File: src/rtl/wb_uart_rx_port.sv
// wb_uart_rx_port
// Wishbone-style 8-bit slave that receives an asynchronous 8N1 UART line
// into a small receive FIFO.
//
// Ports:
//   clk_i     system clock (rising edge)
//   rst_i     asynchronous active-low reset
//   stb_i     bus strobe
//   we_i      1 = write, 0 = read
//   adr_i     register address (4'h0 status, 4'h1 data)
//   dat_i     write data
//   dat_o     read data, valid while ack_o = 1, otherwise 8'h00
//   ack_o     single-cycle acknowledge
//   rx_i      UART serial input, idle high, asynchronous to clk_i
//   rx_irq_o  high while the receive FIFO is non-empty
//
// Status register: bit0 avail, bit1 overrun, bit2 framing, bit3 full,
// bit4 parity error. Writing 1 to a sticky flag bit clears it.
//
// Optional build macro UART_RX_PARITY_EN adds an even-parity bit after
// the eight data bits; a mismatching byte is discarded and sets bit4.
//
// Bus handshake: an access starts when stb_i = 1 and ack_o = 0. On that
// clock edge ack_o rises for exactly one cycle, dat_o is loaded, and any
// register side effect (pop, flag clear) happens. A strobe held high is
// therefore acknowledged on alternate cycles.

module wb_uart_rx_port #(
    parameter int CLKS_PER_BIT = 434,
    parameter int FIFO_DEPTH   = 4
) (
    input  logic       clk_i,
    input  logic       rst_i,
    input  logic       stb_i,
    input  logic       we_i,
    input  logic [3:0] adr_i,
    input  logic [7:0] dat_i,
    output logic [7:0] dat_o,
    output logic       ack_o,
    input  logic       rx_i,
    output logic       rx_irq_o
);

    localparam int CW = $clog2(CLKS_PER_BIT);
    localparam int AW = $clog2(FIFO_DEPTH);
    localparam logic [CW-1:0] HALF_M1 = CW'(CLKS_PER_BIT / 2 - 1);
    localparam logic [CW-1:0] FULL_M1 = CW'(CLKS_PER_BIT - 1);

`ifdef UART_RX_PARITY_EN
    typedef enum logic [2:0] {IDLE, START, DATA, PARITY, STOP, WAIT_HIGH} state_t;
`else
    typedef enum logic [2:0] {IDLE, START, DATA, STOP, WAIT_HIGH} state_t;
`endif

    // ---------------- input synchroniser ----------------
    logic rx_s1, rx_s2, rxs;
    always_ff @(posedge clk_i or negedge rst_i) begin
        if (!rst_i) begin
            rx_s1 <= 1'b1;
            rx_s2 <= 1'b1;
        end else begin
            rx_s1 <= rx_i;
            rx_s2 <= rx_s1;
        end
    end
    assign rxs = rx_s2;

    // ---------------- receive FSM ----------------
    state_t          state_q, state_d;
    logic [CW-1:0]   cnt_q, cnt_d;
    logic [2:0]      bit_q, bit_d;
    logic [7:0]      sh_q, sh_d;
    logic            stop_ok, frame_err;
    logic            par_bad_q, par_bad_d;
    logic            push_pend;

    always_ff @(posedge clk_i or negedge rst_i) begin
        if (!rst_i) begin
            state_q   <= IDLE;
            cnt_q     <= '0;
            bit_q     <= '0;
            sh_q      <= '0;
            par_bad_q <= 1'b0;
        end else begin
            state_q   <= state_d;
            cnt_q     <= cnt_d;
            bit_q     <= bit_d;
            sh_q      <= sh_d;
            par_bad_q <= par_bad_d;
        end
    end

    always_comb begin
        state_d   = state_q;
        cnt_d     = cnt_q;
        bit_d     = bit_q;
        sh_d      = sh_q;
        par_bad_d = par_bad_q;
        stop_ok   = 1'b0;
        frame_err = 1'b0;
        case (state_q)
            IDLE: begin
                if (!rxs) begin
                    cnt_d   = '0;
                    state_d = START;
                end
            end
            START: begin
                // Resample at mid start bit; a high line means a glitch.
                if (cnt_q == HALF_M1) begin
                    cnt_d     = '0;
                    bit_d     = '0;
                    par_bad_d = 1'b0;
                    state_d   = rxs ? IDLE : DATA;
                end else begin
                    cnt_d = cnt_q + CW'(1);
                end
            end
            DATA: begin
                if (cnt_q == FULL_M1) begin
                    cnt_d = '0;
                    sh_d  = {rxs, sh_q[7:1]};   // LSB arrives first
                    if (bit_q == 3'd7) begin
`ifdef UART_RX_PARITY_EN
                        state_d = PARITY;
`else
                        state_d = STOP;
`endif
                    end else begin
                        bit_d = bit_q + 3'd1;
                    end
                end else begin
                    cnt_d = cnt_q + CW'(1);
                end
            end
`ifdef UART_RX_PARITY_EN
            PARITY: begin
                if (cnt_q == FULL_M1) begin
                    cnt_d     = '0;
                    par_bad_d = ^{sh_q, rxs};   // even parity: total ones must be even
                    state_d   = STOP;
                end else begin
                    cnt_d = cnt_q + CW'(1);
                end
            end
`endif
            STOP: begin
                if (cnt_q == FULL_M1) begin
                    cnt_d = '0;
                    if (rxs) begin
                        stop_ok = 1'b1;
                        state_d = IDLE;
                    end else begin
                        frame_err = 1'b1;
                        state_d   = WAIT_HIGH;
                    end
                end else begin
                    cnt_d = cnt_q + CW'(1);
                end
            end
            WAIT_HIGH: begin
                // Hold off until the line returns high so a break is not
                // mistaken for a new start bit.
                if (rxs) state_d = IDLE;
            end
            default: state_d = IDLE;
        endcase
    end

    // ---------------- bus decode ----------------
    logic access, pop, st_wr;
    logic empty, full;
    logic [AW-1:0] wr_ptr, rd_ptr;
    logic [AW:0]   count_q, count_d;
    logic [7:0]    mem [FIFO_DEPTH];
    logic          overrun, framing, parity;
    logic          push_ok, overrun_set;
    logic [7:0]    status, rd_mux;

    assign access = stb_i & ~ack_o;
    assign empty  = (count_q == '0);
    assign full   = (count_q == (AW+1)'(FIFO_DEPTH));
    assign pop    = access & ~we_i & (adr_i == 4'h1) & ~empty;
    assign st_wr  = access & we_i & (adr_i == 4'h0);

    // Push slot is shared with a pop on a full FIFO: both proceed.
    assign push_ok     = push_pend & (~full | pop);
    assign overrun_set = push_pend & full & ~pop;

    assign status = {3'b000, parity, full, framing, overrun, ~empty};

    always_comb begin
        rd_mux = 8'h00;
        case (adr_i)
            4'h0:    rd_mux = status;
            4'h1:    rd_mux = empty ? 8'h00 : mem[rd_ptr];
            default: rd_mux = 8'h00;
        endcase
    end

    always_comb begin
        count_d = count_q;
        case ({push_ok, pop})
            2'b10:   count_d = count_q + (AW+1)'(1);
            2'b01:   count_d = count_q - (AW+1)'(1);
            default: count_d = count_q;
        endcase
    end

    always_ff @(posedge clk_i) begin
        if (push_ok) mem[wr_ptr] <= sh_q;
    end

    always_ff @(posedge clk_i or negedge rst_i) begin
        if (!rst_i) begin
            ack_o     <= 1'b0;
            dat_o     <= 8'h00;
            push_pend <= 1'b0;
            wr_ptr    <= '0;
            rd_ptr    <= '0;
            count_q   <= '0;
            overrun   <= 1'b0;
            framing   <= 1'b0;
            rx_irq_o  <= 1'b0;
        end else begin
            ack_o     <= access;
            dat_o     <= (access & ~we_i) ? rd_mux : 8'h00;
            push_pend <= stop_ok & ~par_bad_q;
            if (push_ok) wr_ptr <= wr_ptr + AW'(1);
            if (pop)     rd_ptr <= rd_ptr + AW'(1);
            count_q   <= count_d;
            rx_irq_o  <= (count_d != '0);
            // Set wins over a same-cycle clear.
            overrun   <= overrun_set | (overrun & ~(st_wr & dat_i[1]));
            framing   <= frame_err   | (framing & ~(st_wr & dat_i[2]));
        end
    end

`ifdef UART_RX_PARITY_EN
    always_ff @(posedge clk_i or negedge rst_i) begin
        if (!rst_i) parity <= 1'b0;
        else        parity <= (stop_ok & par_bad_q) | (parity & ~(st_wr & dat_i[4]));
    end
    logic unused_dat;
    assign unused_dat = ^{dat_i[7:5], dat_i[3], dat_i[0]};
`else
    assign parity = 1'b0;
    logic unused_dat;
    assign unused_dat = ^{dat_i[7:3], dat_i[0]};
`endif

endmodule

File: config.mk
export PLATFORM = ihp-sg13g2
export DESIGN_NAME = wb_uart_rx_port
export DESIGN_NICKNAME = d
export VERILOG_FILES = /design/src/rtl/wb_uart_rx_port.sv
export SDC_FILE = /design/constraint.sdc
export NUM_CORES = 1
export LEC_CHECK = 0
export BUFFER_PORTS_ARGS = -buffer_cell sg13g2_buf_4
export CORE_MARGIN = 18
export CORE_UTILIZATION = 63
export DETAILED_ROUTE_END_ITERATION = 10
export PLACE_DENSITY = 0.86
export SLEW_MARGIN = 30
export SYNTH_ARGS = -nofsm -noshare
export SYNTH_HDL_FRONTEND = slang
export SYNTH_SLANG_ARGS = --single-unit
File: constraint.sdc
create_clock -name clk_i -period 2.8 [get_ports clk_i]
set_input_delay 0.28 -clock clk_i [delete_from_list [all_inputs] [get_ports clk_i]]
set_output_delay 0.28 -clock clk_i [all_outputs]
set_load 0.02 [all_outputs]
**After elaboration in Yosys (flattened, before gate mapping)**

Memories as Yosys holds them, arrays and structs flattened.
Index checks and enable logic that the tools add are counted.

- Add/sub/neg operators: 6
- Eq/ne operators: 18
- Muxes and demuxes: 29
- Bitwise operators: 23
- Reductions and logical operators: 11

Operator list:

| operator | number |
|---|---|
| 2-to-1 mux 3 bit | 10 |
| 2-to-1 mux 9 bit | 3 |
| case mux 9 bit (3 select lines) | 1 |
| 2-to-1 mux 8 bit | 2 |
| case mux 8 bit (2 select lines) | 1 |
| case mux 3 bit (5 select lines) | 1 |
| inequality test 2 bit, second input constant | 7 |
| bitwise AND 1 bit | 13 |
| case mux 3 bit (2 select lines) | 2 |
| adder 9 x 1 -> 9 bit, second input constant | 1 |
| equality test 3 bit, second input constant | 3 |
| equality test 9 x 8 -> 1 bit, second input constant | 1 |
| equality test 9 bit, second input constant | 1 |
| 2-to-1 mux 1 bit | 8 |
| inverter 1 bit | 7 |
| adder 3 x 1 -> 3 bit, second input constant | 2 |
| equality test 3 x 2 -> 1 bit, second input constant | 2 |
| zero test 3 bit | 2 |
| AND reduction 6 bit | 1 |
| nonzero test 3 bit | 2 |
| adder 2 x 1 -> 2 bit, second input constant | 2 |
| equality test 4 x 1 -> 1 bit, second input constant | 1 |
| zero test 4 bit | 1 |
| AND reduction 2 bit | 2 |
| other kinds (9) | 11 |

- Register bits after elaboration: 45
- RAM bits: 32
- Bits of input ports: 17
- Memories: 1

Memories:

| name | words | width | read ports | clocked after memory_dff | write ports | RTL line | text |
|---|---|---|---|---|---|---|---|
| mem | 4 | 8 | 1 | 0 | 1 | 175 | `logic [7:0] mem [FIFO_DEPTH];` |

**Depth between registers and ports, before layout**

Gate-level depths: netlist of the first run.

- Word-level depth: 10
- Depth in mapped cells: 7
- Mapped depth without buffers: 5

**Worst setup path after synthesis of the first run**

Ideal clock, no wire load.

- Path kind: input-to-reg
- Start: input adr_i[2]
- End: memory mem[0][0]
- Setup time: 0.122 ns
- Arrival time: 1.385 ns
- Data required time: 2.678 ns
- Setup slack: 1.293 ns
- Cell stages on the path: 5
- Path buffers: 0
- Path through: or3_1 -> nor4_2 -> a21oi_2 -> nor4_2 -> mux2_1

- Longest elaborated chain between the ends: 7

RTL lines:

| what | RTL line | text |
|---|---|---|
| from (decl) | 36 | `input logic [3:0] adr_i,` |
| equality test 4 x 1 -> 1 bit | 183 | `assign pop = access & ~we_i & (adr_i == 4'h1) & ~empty;` |
| bitwise AND 1 bit (2 in series) | 183 |  |
| bitwise OR 1 bit | 187 | `assign push_ok = push_pend & (~full \| pop);` |
| bitwise AND 1 bit | 187 |  |
| 2-to-1 mux 1 bit | 211 | `if (push_ok) mem[wr_ptr] <= sh_q;` |
| 2-to-1 mux 1 bit (implied by the code) | 211 |  |
| to (decl) | 175 |  |

No other way between the ends.

**Worst setup path in the final report of the first run**

- Start: register ack_o
- End: memory mem[2][7]

- Longest elaborated chain between the ends: 9

RTL lines:

| what | RTL line | text |
|---|---|---|
| from (decl) | 39 | `output logic ack_o,` |
| from (signal assigned) | 226 | `ack_o <= access;` |
| inverter 1 bit | 180 | `assign access = stb_i & ~ack_o;` |
| bitwise AND 1 bit | 180 |  |
| bitwise AND 1 bit (3 in series) | 183 |  |
| bitwise OR 1 bit | 187 |  |
| bitwise AND 1 bit | 187 |  |
| 2-to-1 mux 1 bit | 211 |  |
| 2-to-1 mux 1 bit (implied by the code) | 211 |  |

No other way between the ends.

==> parameters.txt, run 1 <==
Parameter                              Value

Clock tree
  Clock-pin transition on the worst setup and hold timing paths ... ~0.030 ns
  Setup Buffers After CTS ... 0
  Post-cts repair resize count ... 0
  CTS Sinks ... 77
  Maximum level of the CTS H-tree ... 4
  # hold bufs at CTS ... 0
  TritonCTS clock tree ... built
  Root Driver ... sg13g2_buf_4
  Clock latency of the later-clocked register in the worst-skew pair ... 0.33 ns
  Clock Tree Buf Depth ... 2
  TritonCTS Buffers ... 17

Setup path
  Reg2reg setup slack ... around 1.1 ns
  Startpoint class of the critical path ... flip-flop
  Required time at the worst-slack endpoint ... 3.00 ns
  Critical Path Sink Type ... flip-flop
  Arrival time reported for the critical path endpoint ... 1.88 ns
  Worst-path maximum fanout ... 8
  Reg2reg end ... mem[2][7]
  Worst Path Class, Setup ... flip-flop to flip-flop
  Count of cells along the worst register-to-register path ... 5
  Launch instance of the worst register-to-register path ... ack_o

Hold path
  Worst Hold Launch ... rx_i
  Hold crit path type ... input pin to flip-flop
  Cells on Worst Hold Path ... 2
  Worst hold path endpoint ... rx_s1

Floorplan
  Core ar. ... 9910 um2
  Well-tap cell count ... 0
  Die H ... 137 um
  Width of the chip ... 137 um
  # IOs ... 27
  Core Rows ... 26
  Area of the die ... 18,800 um2
  Starting density of the core ... 64.9%

Final layout
  Number of cells in the finished layout apart from fillers ... roughly 370
  Fraction of final layout cells sized beyond drive strength 1 ... 11.7%
  Area growth, synth to finish ... 14.9%
  Final-layout fill cell count ... between 400 and 500
  Ant diodes ... 0
  Final Instance Area ... 7390 um2
  Total number of nets in the final design ... 385

STA
  Worst clock skew ... 0.00457 ns
  Clock period minus final worst setup slack ... 1.68 ns
  Max-fanout violation count ... 1
  Accumulated negative setup slack ... 0 ns
  Share of the cycle needed by the critical path after routing ... 60.0%
  Max transition margin ... about three quarters
  Unrepaired setup endpoints after global routing ... no
  Setup-violating endpoint count in the final report ... 0
  Max Transition Viols Final ... 0
  Highest Clock Rate ... 595 MHz
  Actual slew at the worst max-slew pin ... 0.591 ns
  Hold violation count in the final report ... 0

Yosys
  Netlist cell types ... 33
  Yosys Warn Count ... 1
  Synthesis-stage register bit count ... 77
  Portion of the post-synthesis area used by sequential elements ... 58.6%
  Number of instances in the synthesized netlist ... 293
  Cell area after technology mapping ... 6430 um2
  Syn avg cell area ... 22.0 um2

GRT
  First-pass GRT wire length ... 15.1 mm
  Global Route Usage Sum ... 7.06%
  Largest net degree at the start of global routing ... 17
  Via count of the first global-routing pass ... 2,309
  Gr ovfl total ... 0
  Number of antenna violations at the first check in global routing ... 0

Pwr
  Power per standard cell area ... between 300 and 400 nW/um2
  Static leakage ... roughly 200 nW
  Worst VDD drop ... 0.00378 V
  Power after layout ... 2.64 mW

Placed design
  HPWL after detailed placement ... 6.64 mm
  Number of placed instances with taps included ... 349
  GP Congestion ... between 0.4 and 0.5
  Placed Instance Area ... 6980 um2
  Total of buffers placed on input and output ports ... 20

Run status
  Result of the run ... finished, violations left
  Failing checks ... fanout limit

Route
  Drt wl/cell ... 24.5 um
  Post-route antenna net violation count ... 0
  First-pass iteration count of the detailed router ... 4
  Number of vias per cell after detailed routing ... between 6 and 7
  Via count ... 2,254
  Total wire length after detailed routing ... about 9.0 mm
  Count of unresolved DRC violations after routing ... 0
  Drt initial violations ... 207

Job
  Max-Cap Viols ... 0
through the flow:
stage | setup slack, ns | hold WS [ns] | utilization [%]
floorplan | 1.29 | 0.184 | -
global placement | 0.934 | 0.185 | 70.5
detailed placement | 0.945 | 0.186 | 70.5
CTS | 1.08 | 0.0555 | 74.6
global route | 0.917 | 0.0395 | 74.6
finish | 1.12 | 0.0711 | 74.6
sequential cells by signal, indices dropped and copies added (netlist names):
signal	flops
mem	32
cnt_q	9
dat_o	8
sh_q	8
bit_q	3
count_q	3
state_q	3
rd_ptr	2
wr_ptr	2
ack_o	1
framing	1
overrun	1
push_pend	1
rx_irq_o	1
rx_s1	1
rx_s2	1
worst max path at each step:
stage / slack (ns) / startpoint / end
2_1_floorplan: 1.29 / adr_i[2] / mem[0][0]
3_5_place_dp: 0.95 / adr_i[2] / mem[2][6]
5_1_grt: 0.92 / ack_o / mem[2][7]
6_report: 1.12 / ack_o / mem[2][7]
3_3_place_gp: 0.93 / adr_i[2] / mem[2][6]
4_1_cts: 1.08 / ack_o / mem[2][7]
cells in the final DEF (no fill, tap or decap), drive strengths merged:
cell	count
and2	10
a21o	3
or3	2
nor4	6
a21oi	9
a22oi	5
nor3	6
dfrbpq	77
tiehi	32
nor2b	5
inv	16
nand3	8
xor2	5
nand2	17
nand2b	10
buf	52
mux4	8
nand4	3
or4	2
and4	1
nand3b	2
nor2	17
a221oi	3
o21ai	12
or2	5
xnor2	9
and3	2
mux2	42
cell type report:
cell class              instances  area, um2  share of cell area, %
multi-input cells             192       2510                   33.9
flip-flops and latches         77       3770                   51.0
repair buffers                 35        399                   5.40
inverters                      13       70.8                  0.958
clock buffers                  17        392                   5.30
tie cells                      32        232                   3.14
clock inverters                 3       16.3                  0.221
worst max-delay path, cell delays in order, from the launching register on:
cell             delay (ns)
sg13g2_dfrbpq_1        0.18
sg13g2_nand2b_1        0.13
sg13g2_nor4_2          0.28
sg13g2_a21oi_2         0.19
sg13g2_nor4_2          0.49
sg13g2_mux2_1          0.28
Yosys cell counts, drive strengths merged:
library cell,n,share of area [%]
dfrbpq,77,59
mux2,42,12
nand2,17,1.9
nor2,17,1.9
inv,13,1.1
o21ai,12,1.7
and2,10,1.4
buf,10,1.2
nand2b,10,1.4
a21oi,9,1.4
xnor2,9,2.0
mux4,8,4.7
nand3,8,1.1
nor3,6,0.96
nor4,6,1.5
a22oi,5,0.84
nor2b,5,0.71
or2,5,0.71
xor2,5,1.1
a21o,3,0.59
a221oi,3,0.68
nand4,3,0.51
and3,2,0.39
nand3b,2,0.39
or3,2,0.42
or4,2,0.45
and4,1,0.23
tiehi,1,0.11
power by group:
part | internal [mW] | switching, mW | total, mW
sequential | 1.57 | 0.0485 | 1.61
clock | 0.433 | 0.269 | 0.702
combinational | 0.174 | 0.150 | 0.324
total | 2.17 | 0.468 | 2.64
per-layer routing:
layer	global-route usage, %	vias up	routed length (um)
Metal3	9.86	34	3610
Metal2	19.6	998	5260
Metal4	0.0983	0	178
Metal5	0	-	0
Metal1	-	1222	-
cell families (layout without fill, tap and decap cells):
logic type      after synthesis  in the layout  synth area share (%)
compound gates               32             32                  5.16
xor+xnor                     14             14                  3.16
buf+inv                      23             68                  2.28
flops                        77             77                  58.6
mux                          50             50                  16.6
other cells                   1             32                 0.113
simple gates                 96             96                  14.1
No activity file was read; power rests on OpenSTA's default activity.
==> inputs of run 2 (changes only) <==
- CORE_UTILIZATION: 63 -> 53
- PLACE_DENSITY: 0.86 -> 0.77
- clock period: 2.8 -> 1.5 ns (I/O delays scaled with it)
==> run 2 against run 1 <==
Compared with the run above: the flow still finishes with violations (fanout limit); hold slack worse by 0.039 ns; clock skew rose by 0.00089 ns; die area rose by 14%; wire length increased by 7.0%; largest power group unchanged.
==> parameters.txt, run 2 (synthesis results as in run 1) <==
Parameter                              Value

Run status
  Result of the run ... finished, violations left
  Failing checks ... fanout limit

Clock tree
  Root Driver ... sg13g2_buf_4
  CTS Sinks ... 77 (unchanged)
  Setup Buffers After CTS ... 0 (unchanged)
  Maximum level of the CTS H-tree ... 4 (unchanged)
  Clock latency of the later-clocked register in the worst-skew pair ... 0.34 ns (about the same)
  Post-cts repair resize count ... 0 (unchanged)
  TritonCTS clock tree ... built
  Clock-pin transition on the worst setup and hold timing paths ... 0.03 ns (about the same)
  TritonCTS Buffers ... 17 (unchanged)
  Clock Tree Buf Depth ... 2 (unchanged)

Floorplan
  Die H ... 146 um (+6.7%)
  Core Rows ... 28 (+7.7%)
  # IOs ... 27 (unchanged)
  Width of the chip ... 146 um (+6.7%)
  Starting density of the core ... 55.3% (-9.6 points)
  Well-tap cell count ... 0 (unchanged)
  Area of the die ... 21,400 um2 (+14%)
  Core ar. ... 11,600 um2 (+17%)

Setup path
  Reg2reg end ... count_q[0]
  Required time at the worst-slack endpoint ... 1.70 ns (-1.30 ns)
  Launch instance of the worst register-to-register path ... ack_o
  Worst Path Class, Setup ... input pin to flip-flop
  Arrival time reported for the critical path endpoint ... 1.60 ns (-0.28 ns)
  Critical Path Sink Type ... flip-flop
  Worst-path maximum fanout ... 5 (-3)
  Reg2reg setup slack ... 0.14 ns (-0.98 ns)
  Count of cells along the worst register-to-register path ... 7 (+2)
  Startpoint class of the critical path ... input pin

Pwr
  Power per standard cell area ... 662 nW/um2 (+85%)
  Int Pwr ... 4.06 mW (+87%)
  Net switching power of the design ... 0.900 mW (+92%)
  Static leakage ... 311 nW (+53%)
  Worst VDD drop ... 0.00620 V (+64%)
  Flop pwr share ... 61.2% (about the same)
  Share of power burned in combinational logic ... 11.9% (-0.4 points)
  Proportion of total power due to net switching ... 18.1% (+0.43 points)
  Clock power share ... 26.9% (+0.3 points)

STA
  Worst clock skew ... 0.00546 ns (+0.000891 ns)
  Max transition margin ... 83.8% (+7.4 points)
  Accumulated negative setup slack ... 0 ns (unchanged)
  Highest Clock Rate ... 712 MHz
  Hold violation count in the final report ... 0 (unchanged)
  Max Transition Viols Final ... 0 (unchanged)
  Setup-violating endpoint count in the final report ... 0 (unchanged)
  Unrepaired setup endpoints after global routing ... no
  Share of the cycle needed by the critical path after routing ... 93.6%
  Actual slew at the worst max-slew pin ... 0.407 ns (-0.184 ns)
  Clock period minus final worst setup slack ... 1.40 ns
  Max-fanout violation count ... 1 (unchanged)
  Worst-case setup margin in the final layout ... 0.0954 ns (-1.02 ns)

Final layout
  Registers with the most flip-flops ... mem x32, cnt_q x9
  Fraction of final layout cells sized beyond drive strength 1 ... 13.2% (+1.5 points)
  Total number of nets in the final design ... 395 (+2.6%)
  Most frequent cells in the layout ... 77 x sg13g2_dfrbpq_1, 42 x sg13g2_mux2_1, 32 x sg13g2_tiehi, 21 x sg13g2_buf_4
  Area growth, synth to finish ... 16.5%
  Final-layout fill cell count ... 527 (+31%)
  Ant diodes ... 0 (unchanged)
  Register with the most flip-flops ... mem
  Sequential cell area ... 3770 um2 (unchanged)
  Most common library cell in the layout ignoring fill and taps ... sg13g2_dfrbpq_1
  Number of flip-flops in the largest register ... 32 (unchanged)
  Footprint of the multi-input gates ... 2510 um2 (unchanged)

Job
  Max-Cap Viols ... 0 (unchanged)

GRT
  Gr ovfl total ... 0 (unchanged)
  Global Route Usage Sum ... 6.69% (-0.37 points)
  Number of antenna violations at the first check in global routing ... 0 (unchanged)
  First-pass GRT wire length ... 15.8 mm (+4.9%)
  Via count of the first global-routing pass ... 2,455 (+6.3%)
  Largest net degree at the start of global routing ... 17 (unchanged)

Route
  Drt initial violations ... 169 (-18%)
  Drt wl/cell ... 25.5 um (+4.2%)
  Count of unresolved DRC violations after routing ... 0 (unchanged)
  Post-route antenna net violation count ... 0 (unchanged)
  Via count ... 2,324 (+3.1%)
  First-pass iteration count of the detailed router ... 4 (unchanged)
  Total wire length after detailed routing ... 9.68 mm (+7.0%)
  Number of vias per cell after detailed routing ... 6.13 (+0.39%)

Placed design
  HPWL after detailed placement ... 6.98 mm (+5.1%)
  GP Congestion ... 0.446 (-1.1%)
  Minimum setup slack after placement ... 0.143 ns (-0.802 ns)
  Total of buffers placed on input and output ports ... 20 (unchanged)

Hold path
  Hold crit path type ... input pin to async pin
[run 2: power groups by stage]
stage | Sequential [mW] | Clock [mW] | Combinational, mW
after floorplan | 3.01 | 0 | 0.499
after global placement | 3.06 | 0 | 0.570
after detailed placement | 3.06 | 0 | 0.581
after CTS | 3.04 | 1.35 | 0.589
after global routing | 3.05 | 1.44 | 0.648
final | 3.03 | 1.33 | 0.592
[run 2: final cells by class]
type                            count  area share (%)
Clock inverter                      3           0.218
Inverter                           13           0.944
Sequential cell                    77            50.3
Tie cell                           32            3.10
Clock buffer                       17            5.23
Multi-Input combinational cell    192            33.5
Timing Repair Buffer               45            6.71
[run 2: stage by stage]
stage | total power, mW | instances | instance area, um2 | utilization, % | hold WS, ns
5_1_grt | 5.14 | 379 | 7490 | 64.4 | 0.0132
3_5_place_dp | 3.64 | 357 | 7050 | 60.6 | 0.184
2_1_floorplan | 3.51 | 324 | 6660 | - | 0.184
4_1_cts | 4.98 | 379 | 7490 | 64.4 | 0.0281
6_report | 4.96 | 379 | 7490 | 64.4 | 0.0323
3_3_place_gp | 3.63 | 357 | 7050 | 60.6 | 0.185
[run 2: metal layers]
metal | GRT usage (%) | share of wire [%] | routed length [um]
Metal2 | 18.5 | 58 | 5580
Metal4 | 0.108 | 2.0 | 194
Metal5 | 0 | 0.25 | 24
Metal3 | 9.29 | 40 | 3880
[run 2: timing repair]
| action | in CTS | in global routing |
|---|---|---|
| setup endpoints to repair | 0 | 0 |
| hold buffers | 2 | 0 |
| endpoints found under the hold margin | 2 | 0 |
[run 2: worst max-delay path: stages]
cell and delay, ns:
sg13g2_dlygate4sd3_1 0.35, sg13g2_buf_4 0.09, sg13g2_nand2b_1 0.10, sg13g2_nor4_2 0.19, sg13g2_buf_1 0.16, sg13g2_and2_1 0.19
sg13g2_buf_2 0.15, sg13g2_xnor2_1 0.10, sg13g2_a22oi_1 0.13
[run 2: worst max path at each step]
stage	start	end	slack (ns)	depth (start not counted)
after floorplan	ack_o	mem[0][0]	0.07	5
after global placement	adr_i[2]	mem[1][6]	0.16	7
after detailed placement	adr_i[2]	mem[1][6]	0.14	7
after CTS	stb_i	count_q[0]	0.13	9
after global routing	count_q[1]	mem[1][6]	0.05	6
final	stb_i	count_q[0]	0.1	9
